[src/rtl/decade_display_pkg.sv]
// Shared types, active-low seven-segment patterns and the BCD decoder.
package decade_pkg;

    typedef logic [3:0] bcd_t;

    // Segment order is {g,f,e,d,c,b,a}; a 0 lights the segment.
    localparam logic [6:0] SEG_0     = 7'b1000000;
    localparam logic [6:0] SEG_1     = 7'b1111001;
    localparam logic [6:0] SEG_2     = 7'b0100100;
    localparam logic [6:0] SEG_3     = 7'b0110000;
    localparam logic [6:0] SEG_4     = 7'b0011001;
    localparam logic [6:0] SEG_5     = 7'b0010010;
    localparam logic [6:0] SEG_6     = 7'b0000010;
    localparam logic [6:0] SEG_7     = 7'b1111000;
    localparam logic [6:0] SEG_8     = 7'b0000000;
    localparam logic [6:0] SEG_9     = 7'b0010000;
    localparam logic [6:0] SEG_BLANK = 7'b1111111;

    function automatic logic [6:0] bcd_to_seg(input bcd_t d);
        case (d)
            4'd0:    return SEG_0;
            4'd1:    return SEG_1;
            4'd2:    return SEG_2;
            4'd3:    return SEG_3;
            4'd4:    return SEG_4;
            4'd5:    return SEG_5;
            4'd6:    return SEG_6;
            4'd7:    return SEG_7;
            4'd8:    return SEG_8;
            4'd9:    return SEG_9;
            default: return SEG_BLANK;
        endcase
    endfunction

endpackage

[src/rtl/decade_display_bcd_digit.sv]
// One BCD digit of the accumulator; carry ripples combinationally to the next digit.
module bcd_digit
    import decade_pkg::*;
(
    input  logic clk,
    input  logic rst,
    input  logic clr,
    input  logic cin,
    output bcd_t q,
    output logic cout
);

    assign cout = cin & (q == 4'd9);

    always_ff @(posedge clk) begin
        if (rst || clr)
            q <= '0;
        else if (cin)
            q <= (q == 4'd9) ? 4'd0 : q + 4'd1;
    end

endmodule

[src/rtl/decade_display.sv]
// Edge-counting BCD accumulator with sticky overflow, freezeable display
// register and a multiplexed, leading-zero-blanked seven-segment driver.
module decade_display
    import decade_pkg::*;
#(
    parameter int DIGITS      = 4,
    parameter int REFRESH_DIV = 50000
) (
    input  logic              clk,
    input  logic              rst,
    input  logic              in,
    input  logic              clr,
    input  logic              hold,
    output logic [DIGITS-1:0] an,
    output logic [6:0]        seg,
    output logic              ovf
);

    localparam int RW = $clog2(REFRESH_DIV);
    localparam int IW = (DIGITS > 1) ? $clog2(DIGITS) : 1;

    logic                    in_q;
    logic                    inc;
    logic [DIGITS:0]         carry;
    bcd_t [DIGITS-1:0]       cnt;
    bcd_t [DIGITS-1:0]       disp;
    logic [RW-1:0]           ref_cnt;
    logic [IW-1:0]           idx;
    logic [DIGITS-1:0]       live;
    bcd_t                    cur;
    logic                    blank;

    // in_q resets high so a level held through reset is not seen as an edge.
    always_ff @(posedge clk) begin
        if (rst) in_q <= 1'b1;
        else     in_q <= in;
    end

    assign inc      = in & ~in_q;
    assign carry[0] = inc;

    for (genvar k = 0; k < DIGITS; k++) begin : g_dig
        bcd_digit u_dig (
            .clk  (clk),
            .rst  (rst),
            .clr  (clr),
            .cin  (carry[k]),
            .q    (cnt[k]),
            .cout (carry[k+1])
        );
    end

    always_ff @(posedge clk) begin
        if (rst || clr)         ovf <= 1'b0;
        else if (carry[DIGITS]) ovf <= 1'b1;
    end

    always_ff @(posedge clk) begin
        if (rst || clr) disp <= '0;
        else if (!hold) disp <= cnt;
    end

    always_ff @(posedge clk) begin
        if (rst) begin
            ref_cnt <= '0;
            idx     <= '0;
        end else if (ref_cnt == RW'(REFRESH_DIV - 1)) begin
            ref_cnt <= '0;
            idx     <= (idx == IW'(DIGITS - 1)) ? '0 : idx + 1'b1;
        end else begin
            ref_cnt <= ref_cnt + 1'b1;
        end
    end

    // live[k]: digit k or some higher digit is non-zero.
    always_comb begin
        live = '0;
        live[DIGITS-1] = (disp[DIGITS-1] != 4'd0);
        for (int k = DIGITS - 2; k >= 0; k--)
            live[k] = live[k+1] | (disp[k] != 4'd0);
    end

    assign cur   = disp[idx];
    assign blank = (idx != '0) && !live[idx];

    always_ff @(posedge clk) begin
        if (rst) begin
            an  <= ~DIGITS'(1);
            seg <= SEG_0;
        end else begin
            an  <= ~(DIGITS'(1) << idx);
            seg <= blank ? SEG_BLANK : bcd_to_seg(cur);
        end
    end

endmodule
[config.mk]
export PLATFORM = asap7
export DESIGN_NAME = decade_display
export DESIGN_NICKNAME = d
export VERILOG_FILES = /design/src/rtl/decade_display_pkg.sv /design/src/rtl/decade_display_bcd_digit.sv /design/src/rtl/decade_display.sv
export SDC_FILE = /design/constraint.sdc
export NUM_CORES = 1
export LEC_CHECK = 0
export BUFFER_PORTS_ARGS = -buffer_cell BUFx2_ASAP7_75t_R
export CAP_MARGIN = 20
export CORE_ASPECT_RATIO = 1.75
export CORE_MARGIN = 0.5
export CORE_UTILIZATION = 45
export CORNER = TC
export CTS_CLUSTER_SIZE = 10
export DETAILED_ROUTE_END_ITERATION = 10
export GPL_TIMING_DRIVEN = 1
export PLACE_DENSITY = 0.68
export REMOVE_ABC_BUFFERS = 1
export SLEW_MARGIN = 10
export SYNTH_ARGS = -nofsm -noshare
export SYNTH_HDL_FRONTEND = slang
export SYNTH_SLANG_ARGS = --single-unit
[constraint.sdc]
# times in ps, capacitances in fF
create_clock -name clk -period 250 [get_ports clk]
set_input_delay 50 -clock clk [delete_from_list [all_inputs] [get_ports clk]]
set_output_delay 50 -clock clk [all_outputs]
set_load 1 [all_outputs]
==> results of run 1 <==
how the worst max path moves through the flow:
| stage | start | endpoint | cells past startpoint |
|---|---|---|---|
| 2_1_floorplan | idx[1] | seg[6] | 5 |
| 3_3_place_gp | ref_cnt[4] | ref_cnt[15] | 5 |
| 3_5_place_dp | ref_cnt[1] | ref_cnt[1] | 6 |
| 4_1_cts | ref_cnt[0] | ref_cnt[10] | 6 |
| 5_1_grt | ref_cnt[4] | ref_cnt[10] | 6 |
| 6_report | ref_cnt[3] | ref_cnt[10] | 6 |
power by group:
part           internal, mW  switching, mW  leakage, nW
clock network         0.141          0.106         2.52
registers             0.303        0.00352         13.8
logic                0.0190         0.0193         38.9
metal layers:
metal	vias to the layer above	track usage	share of wire
M1	1317	-	-
M7	-	0	0
M2	1638	0.147	0.34
M6	0	0	0
M3	104	0.191	0.57
M4	32	0.0254	0.050
M5	0	0.0326	0.035
cell usage in the layout, fill, tap and decap left out, drive strengths merged, types with 14 or more instances in the layout:
cell    synthesis  layout
AND2           15      15
AND3           25      25
AND4           14      14
AO21           15      15
BUF            14      80
DFFHQN         63      63
INV            40      41
NAND2          45      45
OA211          23      23
OR3            14      14
stage by stage:
stage	hold WS [ps]	area, um^2	total power [mW]
after floorplan	46.5	43.6	0.342
after global placement	65.0	51.6	0.356
after detailed placement	65.4	51.6	0.356
after CTS	12.3	54.1	0.595
after global routing	9.70	54.6	0.606
final	13.8	54.6	0.592
final cells by class:
cell class | count | area, um^2 | area share
timing repair buffer | 66 | 5.77 | 0.106
clock inverter | 1 | 0.0729 | 0.00133
tap | 96 | 2.80 | 0.0512
sequential | 63 | 18.4 | 0.336
clock buffer | 14 | 1.87 | 0.0342
inverter | 40 | 1.78 | 0.0326
multi-input combinational | 227 | 24.0 | 0.439
critical path: stages (launching register included):
cell and delay, ps:
DFFHQNx1 54, OR5x1 58, BUFx3 26, OR4x1 43, OR3x1 37, NAND2x1 13, AND3x1 24
kinds of logic (layout without fill, tap and decap cells):
kind of cell,Yosys count,count (layout),share of synthesized area
compound gates,65,65,0.179
buf+inv,54,121,0.0655
simple gates,152,153,0.313
flops,63,63,0.410
xor+xnor,9,9,0.0326
sequential cells by signal, summed over array words and instances (netlist names):
register / cells
disp: 16
seg: 7
an: 4
idx: 2
in_q: 1
g_dig.u_dig.q: 16
ovf: 1
ref_cnt: 16
repair_timing:
action / 4_1_cts / 5_1_grt
cloned: 1 / 0
pin swaps: 6 / 8
endpoints found under the setup margin: 15 / 14
setup buffers: 4 / 2
resized for setup: 4 / 5
==> metrics.md, run 1 <==
| Metric | Value |
|---|---|
| Reg-to-reg endpoint | `ref_cnt[10]` |
| Slew Viols, Final | `0` |
| Commonest cells post-synth | `DFFHQNx1, NAND2x1, INVx1` |
| CP Capture Type | `flip-flop` |
| Max Cap Violations | `0` |
| Top-Level Pins | `17` |
| Fin crit period | `266 ps` |
| Worst Hold Launch | `in` |
| HP Class | `in -> reg` |
| Std cell rows | `48` |
| Port Buffer Count | `16` |
| Worst clock skew | `roughly 3.3 ps` |
| Total gr overflow | `0` |
| Reg-to-reg startpoint | `ref_cnt[3]` |
| Endpoints failing setup | `6` |
| Final #Nets | `412` |
| Seq/Total Area, Yosys | `0.410` |
| Die area | `around 120 um^2` |
| M3 Wirelength | `between 400 and 500 um` |
| Post-synth top area share | `0.410` |
| Cts bufs inserted | `9` |
| CTS Buffer Depth | `2` |
| Hold buffer count at CTS | `0` |
| Ys flop type | `DFFHQNx1` |
| CP max FO | `3` |
| Slew headroom | `0.595` |
| Clk root buf | `BUFx4` |
| Diode count | `0` |
| Core Box Area | `roughly 97 um^2` |
| Setup slack, reg-to-reg | `-16 ps` |
| Peak VDD IR | `2.88 mV` |
| Pin count of the biggest net entering global routing | `33` |
| Place WS | `-18.7 ps` |
| Non-filler cells, final | `around 500` |
| Vias after detailed routing | `about 3100` |
| Initial core utilization | `0.464` |
| GPL Wtd Cong | `between 0.5 and 0.6` |
| Area contributors post-synth | `DFFHQNx1, NAND2x1, OA211x2, AND3x1, INVx1` |
| Wire length on M2 | `~260 um` |
| DP HPWL | `~560 um` |
| Fin Setup TNS | `-40.0 ps` |
| Total routed wirelength | `~750 um` |
| Cell total after placement | `roughly 490` |
| Crit path arrival time | `about 320 ps` |
| # fillers | `~510` |
| Yosys Warn Count | `1` |
| Die Width | `8.54 um` |
| DRT Pass-1 Iters | `4` |
| P_leak | `55.3 nW` |
| Mapped Cells | `343` |
| Initial detailed-routing violation count | `37` |
| Crit path required time | `roughly 300 ps` |
| Worst Max-Slew Pin Slew | `130 ps` |
| Area leader, netlist | `DFFHQNx1` |
| Share of post-route cells with drive strength above 1 | `0.384` |
| Final Hold Fails | `0` |
| Failing checks | `negative setup slack` |
| Layout area overhead | `22.0%` |
| Ys async rst share | `0` |
| Synthesized area | `44.8 um^2` |
| Gr usage total | `0.0826` |
| Mean Syn Cell Area | `0.131 um^2` |
| M4 WL post-DR | `between 30 and 40 um` |
| Worst setup SP type | `flip-flop` |
| Final Util | `0.566` |
| Achievable Freq | `roughly 3.8 GHz` |
| Reg2Reg Depth | `6` |
| H-tree levels | `3` |
| Final period utilization | `1.06` |
| Netlist cell types | `34` |
| RSZ-0062 raised after global routing | `true` |
| WHS Path Cells | `2` |
| TritonCTS clock tree | `done` |
| Pwr Density | `~11000 nW/um^2` |
| Final worst slack | `-16.2 ps` |
| Routed length per instance | `~1.5 um` |
| Run status | `finished with violations` |
| Count leader, synth | `DFFHQNx1` |
| Hold path endpoint | `in_q` |
| Antenna Nets Post-Route | `0` |
| CTS clk-pin slew, worst paths | `21 ps` |
| Die height | `14.2 um` |
| Drt drc | `0` |
| #FFs+latches synth | `63` |
| Global-route wire length before repair | `about 1200 um` |
| Vias per cell | `between 6 and 7` |
| Vias in the first global route | `around 3000` |
| Clock insertion delay at the later pin of the skew report | `approximately 61 ps` |
| Clock sinks | `63` |
| CP Class | `reg -> reg` |
Power figures use the tool's default switching activity.
==> run 2, diff against run 1 <==
--- a/config.mk
+++ b/config.mk
@@ -7,14 +7,13 @@
 export LEC_CHECK = 0
 export BUFFER_PORTS_ARGS = -buffer_cell BUFx2_ASAP7_75t_R
 export CAP_MARGIN = 20
-export CORE_ASPECT_RATIO = 1.75
 export CORE_MARGIN = 0.5
 export CORE_UTILIZATION = 45
 export CORNER = TC
 export CTS_CLUSTER_SIZE = 10
 export DETAILED_ROUTE_END_ITERATION = 10
 export GPL_TIMING_DRIVEN = 1
-export PLACE_DENSITY = 0.68
+export PLACE_DENSITY = 0.66
 export REMOVE_ABC_BUFFERS = 1
 export SLEW_MARGIN = 10
 export SYNTH_ARGS = -nofsm -noshare
==> constraint.sdc (replaced) <==
# times in ps, capacitances in fF
create_clock -name clk -period 265 [get_ports clk]
set_input_delay 53 -clock clk [delete_from_list [all_inputs] [get_ports clk]]
set_output_delay 53 -clock clk [all_outputs]
set_load 1 [all_outputs]
==> run 2 against run 1 <==
Effect of this change:
- the run now ends clean
- clock-buffer cell count is 2 lower
- flip-flop and latch count stayed put
- clock skew is 3.6 ps higher
- design area is 4.7% lower
- maximum frequency is 0.85% higher
- worst setup slack better by 17 ps
- global-route usage is 0.88 points lower
- combinational power is 11% lower
- hold slack worse by 3.8 ps
- first-iteration DRC count is 110% higher
- utilization is 2.4 points lower
- critical endpoint is now ref_cnt[15]
- largest cell class unchanged
- largest power group unchanged
==> metrics.md, run 2 (synthesis gave the netlist of run 1 again) <==
| Metric | Value |
|---|---|
| Final hold slack | `9.99 ps` |
| Cts bufs inserted | `9` |
| Achievable Freq | `roughly 3.8 GHz` |
| Port Buffer Count | `16` |
| Placement Cell Area | `approximately 50 um^2` |
| Max incr delay on CP | `~59 ps` |
| Sequential share of power | `0.507` |
| Final period utilization | `0.996` |
| Fin Setup TNS | `0 ps` |
| Reg2Reg Depth | `5` |
| Slew headroom | `0.592` |
| Final #Nets | `about 400` |
| TritonCTS clock tree | `done` |
| Core Box Area | `~96 um^2` |
| Layout area overhead | `16.3%` |
| CTS clk-pin slew, worst paths | `36 ps` |
| Clock insertion delay at the later pin of the skew report | `65 ps` |
| Cell mode on critical path | `OR5x1` |
| Pin count of the biggest net entering global routing | `33` |
| Die area | `120 um^2` |
| Drt drc | `0` |
| Total routed wirelength | `roughly 700 um` |
| H-tree levels | `3` |
| Clock sinks | `63` |
| HP Class | `in -> reg` |
| Worst setup SP type | `flip-flop` |
| Design Power | `567 uW` |
| Largest registers | `disp: 16 flops, g_dig.u_dig.q: 16 flops, ref_cnt: 16 flops` |
| Place WS | `-0.0260 ps` |
| CP Capture Type | `flip-flop` |
| Int Power | `433 uW` |
| CP max-delay cell | `DFFHQNx1` |
| Vias after detailed routing | `between 2000 and 3000` |
| Worst clock skew | `6.87 ps` |
| CP Class | `reg -> reg` |
| CP max FO | `4` |
| Vias in the first global route | `around 2800` |
| Diode count | `0` |
| Post-route design area | `roughly 52 um^2` |
| Global-route wire length before repair | `approximately 1200 um` |
| Initial detailed-routing violation count | `between 70 and 80` |
| Cell total after placement | `approximately 450` |
| Commonest non-fill, non-tap cells in the layout | `DFFHQNx1, NAND2x1, INVx1` |
| Start point of the critical path | `ref_cnt[3]` |
| Routed length per instance | `roughly 1.5 um` |
| Switching part of the total power | `0.236` |
| Crit path required time | `318 ps` |
| Share of post-route cells with drive strength above 1 | `0.349` |
| Final Hold Fails | `0` |
| Slew Viols, Final | `0` |
| Gr usage total | `0.0738` |
| Comb pwr share | `0.060` |
| RSZ-0062 raised after global routing | `true` |
| DP HPWL | `between 500 and 600 um` |
| Commonest non-fill, non-tap cell in the layout | `DFFHQNx1` |
| Clock Power Share | `0.432` |
| P_leak | `51.2 nW` |
| Die Width | `between 10 and 15 um` |
| Reg-to-reg startpoint | `ref_cnt[3]` |
| Run status | `complete, no violations` |
| Worst setup path endpoint | `ref_cnt[15]` |
| Endpoints failing setup | `0` |
| Worst Max-Slew Pin Slew | `~130 ps` |
| GPL Wtd Cong | `around 0.54` |
| Initial core utilization | `0.466` |
| Fin crit period | `264 ps` |
| Clk root buf | `BUFx2` |
| Worst Hold Launch | `in` |
| Top-Level Pins | `17` |
| Non-filler cells, final | `approximately 470` |
| # fillers | `489` |
| Hold buffer count at CTS | `0` |
| Switching power | `between 100 and 150 uW` |
| Std cell rows | `36` |
| Pwr Density | `between 10000 and 15000 nW/um^2` |
| Peak VDD IR | `between 4 and 5 mV` |
| Crit path arrival time | `317 ps` |
| DRT Pass-1 Iters | `4` |
| Setup slack, reg-to-reg | `1 ps` |
| Worst path cell trace | `OR5x1 -> OR3x2 -> OR5x1 -> XNOR2x1 -> AND2x4` |
| Die height | `between 10 and 15 um` |
| Final worst slack | `1.09 ps` |
| Reg-to-reg endpoint | `ref_cnt[15]` |
| Final Util | `0.542` |
| CTS Buffer Depth | `2` |
| Antenna Nets Post-Route | `0` |
| Max Cap Violations | `0` |
| Total gr overflow | `0` |
| Vias per cell | `6.38` |
==> run 2: cell types whose count changed in the layout (fill, tap and decap cells not counted), sizes merged <==
cell	delta
BUF	-18
INV	+3
NOR2	-1
==> run 2: layer usage <==
layer	GRT usage	vias to the layer above	wire length, um
M7	0	-	0
M6	0	0	0
M5	0.0254	0	15
M4	0.0215	19	38
M3	0.143	93	339
M2	0.170	1584	293
M1	-	1284	-
==> run 2: power groups by stage <==
stage	Sequential [mW]	Clock [mW]	Combinational [mW]
finish	0.288	0.245	0.0342
global route	0.288	0.260	0.0362
CTS	0.288	0.250	0.0344
detailed placement	0.301	0	0.0341
global placement	0.300	0	0.0340
floorplan	0.301	0	0.0218
==> run 2: cell type report <==
cell class | count | area, um^2 | area share
multi-input cells | 226 | 23.5 | 0.452
flip-flops and latches | 63 | 18.4 | 0.353
repair buffers | 50 | 4.20 | 0.0806
inverters | 40 | 1.78 | 0.0342
well taps | 72 | 2.10 | 0.0403
clock buffers | 12 | 1.74 | 0.0333
clock inverters | 4 | 0.350 | 0.00672
==> run 2: timing repair <==
action                                  in CTS  in global routing
gates resized for setup                      1                  0
pin swaps                                    2                  4
setup buffers                                0                  0
endpoints found under the setup margin       3                  2
gates cloned                                 0                  0
==> run 2: worst min path at each step <==
stage,to,slack [ps],cells after the start
final,in_q,10,2
after global routing,in_q,3,2
after CTS,in_q,8,2
after detailed placement,ovf,65,2
after global placement,ovf,65,2
after floorplan,seg[1],49,1
==> run 2: worst max-delay path, delay by kind of cell, from the launching register on <==
| family | cells | cell delay [ps] |
|---|---|---|
| XOR/XNOR | 1 | 17 |
| AND/OR/NAND/NOR | 4 | 177 |
| flip-flops | 1 | 59 |
==> run 3, diff against run 2 <==
--- a/config.mk
+++ b/config.mk
@@ -5,6 +5,7 @@
 export SDC_FILE = /design/constraint.sdc
 export NUM_CORES = 1
 export LEC_CHECK = 0
+export ABC_AREA = 1
 export BUFFER_PORTS_ARGS = -buffer_cell BUFx2_ASAP7_75t_R
 export CAP_MARGIN = 20
 export CORE_MARGIN = 0.5
==> run 3 against run 2 <==
Effect of this change:
- global-route usage down 0.58 points
- via count down 4.7%
- utilization down 2.5 points
- non-clock buffer count down 17
- clock power down 6%
- sequential share of layout area down 0.45 points
- combinational power up 4%
- register-to-register slack better by 8 ps
- flip-flop and latch count unchanged
- sequential power about the same
==> metrics.md, run 3 <==
| Metric | Value |
|---|---|
| P_leak | `about 50 nW` |
| Gr usage total | `0.0680` |
| Area contributors post-synth | `DFFHQNx1, NAND2x1, NOR2x1, AOI21x1, INVx1` |
| Ys flop type | `DFFHQNx1` |
| Clock insertion delay at the later pin of the skew report | `63 ps` |
| Final hold slack | `approximately 12 ps` |
| Drt drc | `0` |
| Clk root buf | `BUFx2` |
| Worst setup SP type | `flip-flop` |
| Fin Setup TNS | `0 ps` |
| Die area | `~130 um^2` |
| Diode count | `0` |
| Slew Viols, Final | `0` |
| CTS Buffer Depth | `2` |
| Initial detailed-routing violation count | `roughly 130` |
| Core Box Area | `approximately 100 um^2` |
| Routed length per instance | `1.35 um` |
| Port Buffer Count | `16` |
| HP Class | `in -> reg` |
| Layout area overhead | `11.5%` |
| Total routed wirelength | `644 um` |
| Worst Max-Slew Pin Slew | `approximately 140 ps` |
| Switching part of the total power | `0.232` |
| GPL Wtd Cong | `a little over 0.5` |
| Commonest cells post-synth | `DFFHQNx1, INVx1, NAND2x1` |
| Commonest non-fill, non-tap cell in the layout | `DFFHQNx1` |
| Int Power | `426 uW` |
| Crit path required time | `around 310 ps` |
| Peak VDD IR | `about 6.2 mV` |
| Max incr delay on CP | `just under 70 ps` |
| #FFs+latches synth | `63` |
| Run status | `complete, no violations` |
| Area leader, netlist | `DFFHQNx1` |
| Mapped Cells | `between 300 and 400` |
| Post-synth top area share | `0.389` |
| Clock sinks | `63` |
| Slew headroom | `0.573` |
| TritonCTS clock tree | `done` |
| CP max FO | `8` |
| Vias after detailed routing | `~2800` |
| Design Power | `around 550 uW` |
| CP Class | `reg -> reg` |
| Netlist cell types | `30` |
| DP HPWL | `485 um` |
| Mean Syn Cell Area | `around 0.13 um^2` |
| Yosys Warn Count | `1` |
| Switching power | `between 100 and 150 uW` |
| Top-Level Pins | `17` |
| Initial core utilization | `0.464` |
| Total gr overflow | `0` |
| Final period utilization | `0.966` |
| Commonest non-fill, non-tap cells in the layout | `DFFHQNx1, INVx1, NAND2x1` |
| # fillers | `about 530` |
| Max Cap Violations | `0` |
| Ys async rst share | `0` |
| H-tree levels | `3` |
| Vias in the first global route | `roughly 2600` |
| Worst clock skew | `roughly 6 ps` |
| Fin crit period | `256 ps` |
| Antenna Nets Post-Route | `0` |
| Final Hold Fails | `0` |
| Worst path cell trace | `INVx2 -> NAND2x1 -> OR3x2 -> NOR2x2 -> NAND2x1 -> XOR2x2 -> NOR2x1` |
| Crit path arrival time | `between 300 and 400 ps` |
| Final Util | `0.517` |
| Largest registers | `disp: 16 flops, g_dig.u_dig.q: 16 flops, ref_cnt: 16 flops` |
| DRT Pass-1 Iters | `3` |
| Final #Nets | `404` |
| CTS clk-pin slew, worst paths | `between 30 and 40 ps` |
| Cts bufs inserted | `9` |
| Achievable Freq | `~4 GHz` |
| Cell total after placement | `457` |
| Clock Power Share | `0.417` |
| Comb pwr share | `0.064` |
| Hold buffer count at CTS | `0` |
| Non-filler cells, final | `478` |
| Endpoints failing setup | `0` |
| CP Capture Type | `flip-flop` |
| Share of post-route cells with drive strength above 1 | `0.307` |
| Synthesized area | `between 40 and 50 um^2` |
| CP max-delay cell | `DFFHQNx1` |
| Vias per cell | `5.94` |
| Std cell rows | `37` |
| Sequential share of power | `0.519` |
| Die Width | `roughly 11 um` |
| Seq/Total Area, Yosys | `0.389` |
| Cell mode on critical path | `NAND2x1` |
| Pwr Density | `10500 nW/um^2` |
| Pin count of the biggest net entering global routing | `33` |
| Count leader, synth | `DFFHQNx1` |
| Global-route wire length before repair | `around 1100 um` |
| Die height | `about 11 um` |
[run 3: changes by cell type in the layout (fill, tap and decap cells not counted), sizes merged, moves of 12 or more]
| cell | before | now |
|---|---|---|
| NOR2 | 12 | 42 |
| AOI21 | 3 | 20 |
| BUF | 62 | 47 |
| INV | 44 | 58 |
| OAI21 | 2 | 16 |
| AND3 | 25 | 13 |
[run 3: area by class of cell]
type	instances	area, um^2	share of cell area
well taps	74	2.16	0.0409
clock buffers	14	1.78	0.0337
inverters	56	2.70	0.0511
clock inverters	2	0.175	0.00332
multi-input cells	236	24.7	0.468
repair buffers	33	2.89	0.0547
flip-flops and latches	63	18.4	0.348
[run 3: path summary, 6_finish.rpt]
check | start | endpoint | slack [ps] | depth (start not counted)
hold reg to reg | ovf | ovf | 67 | 2
setup reg to reg | g_dig[0].u_dig.q[0] | g_dig[3].u_dig.q[0] | 9 | 7
hold / removal | in | in_q | 12 | 2
setup / recovery | g_dig[0].u_dig.q[0] | g_dig[3].u_dig.q[0] | 9 | 7
[run 3: routing by layer]
metal,vias up,global-route usage,routed length (um)
M1,1244,-,-
M2,1519,0.162,295
M3,63,0.124,301
M4,15,0.0252,32
M5,0,0.0231,15
M6,0,0,0
M7,-,0,0
[run 3: cell families after synthesis]
group / Yosys count / share of synthesized area
XOR/XNOR: 13 / 0.0441
AND/OR/NAND/NOR: 150 / 0.305
AO/OA/AOI/OAI: 73 / 0.171
flip-flops: 63 / 0.389
buffers and inverters: 70 / 0.0910
[run 3: worst max-delay path, delay by kind of cell, from the launching register on]
kind,cells,cell delay [ps]
simple gates,5,118
flops,1,67
xor+xnor,1,36
buf+inv,1,19
[run 3: repair_timing]
item / CTS / global route
setup buffers: 0 / 4
gates resized for setup: 0 / 5
endpoints found under the hold margin: 0 / 0
setup endpoints to repair: 0 / 8
[run 3: power by group through the flow]
stage                     Combinational [mW]  Clock (mW)  Sequential, mW
final                                 0.0356       0.231           0.288
after global placement                0.0340           0           0.300
after floorplan                       0.0244           0           0.300
after detailed placement              0.0342           0           0.300
after global routing                  0.0377       0.243           0.288
after CTS                             0.0343       0.235           0.288
[run 3: through the flow]
stage / setup slack [ps] / area [um^2]
3_3_place_gp: 11.3 / 50.1
6_report: 9.12 / 52.7
2_1_floorplan: -41.2 / 45.7
3_5_place_dp: 7.38 / 50.1
5_1_grt: -0.297 / 52.7
4_1_cts: 4.65 / 52.0
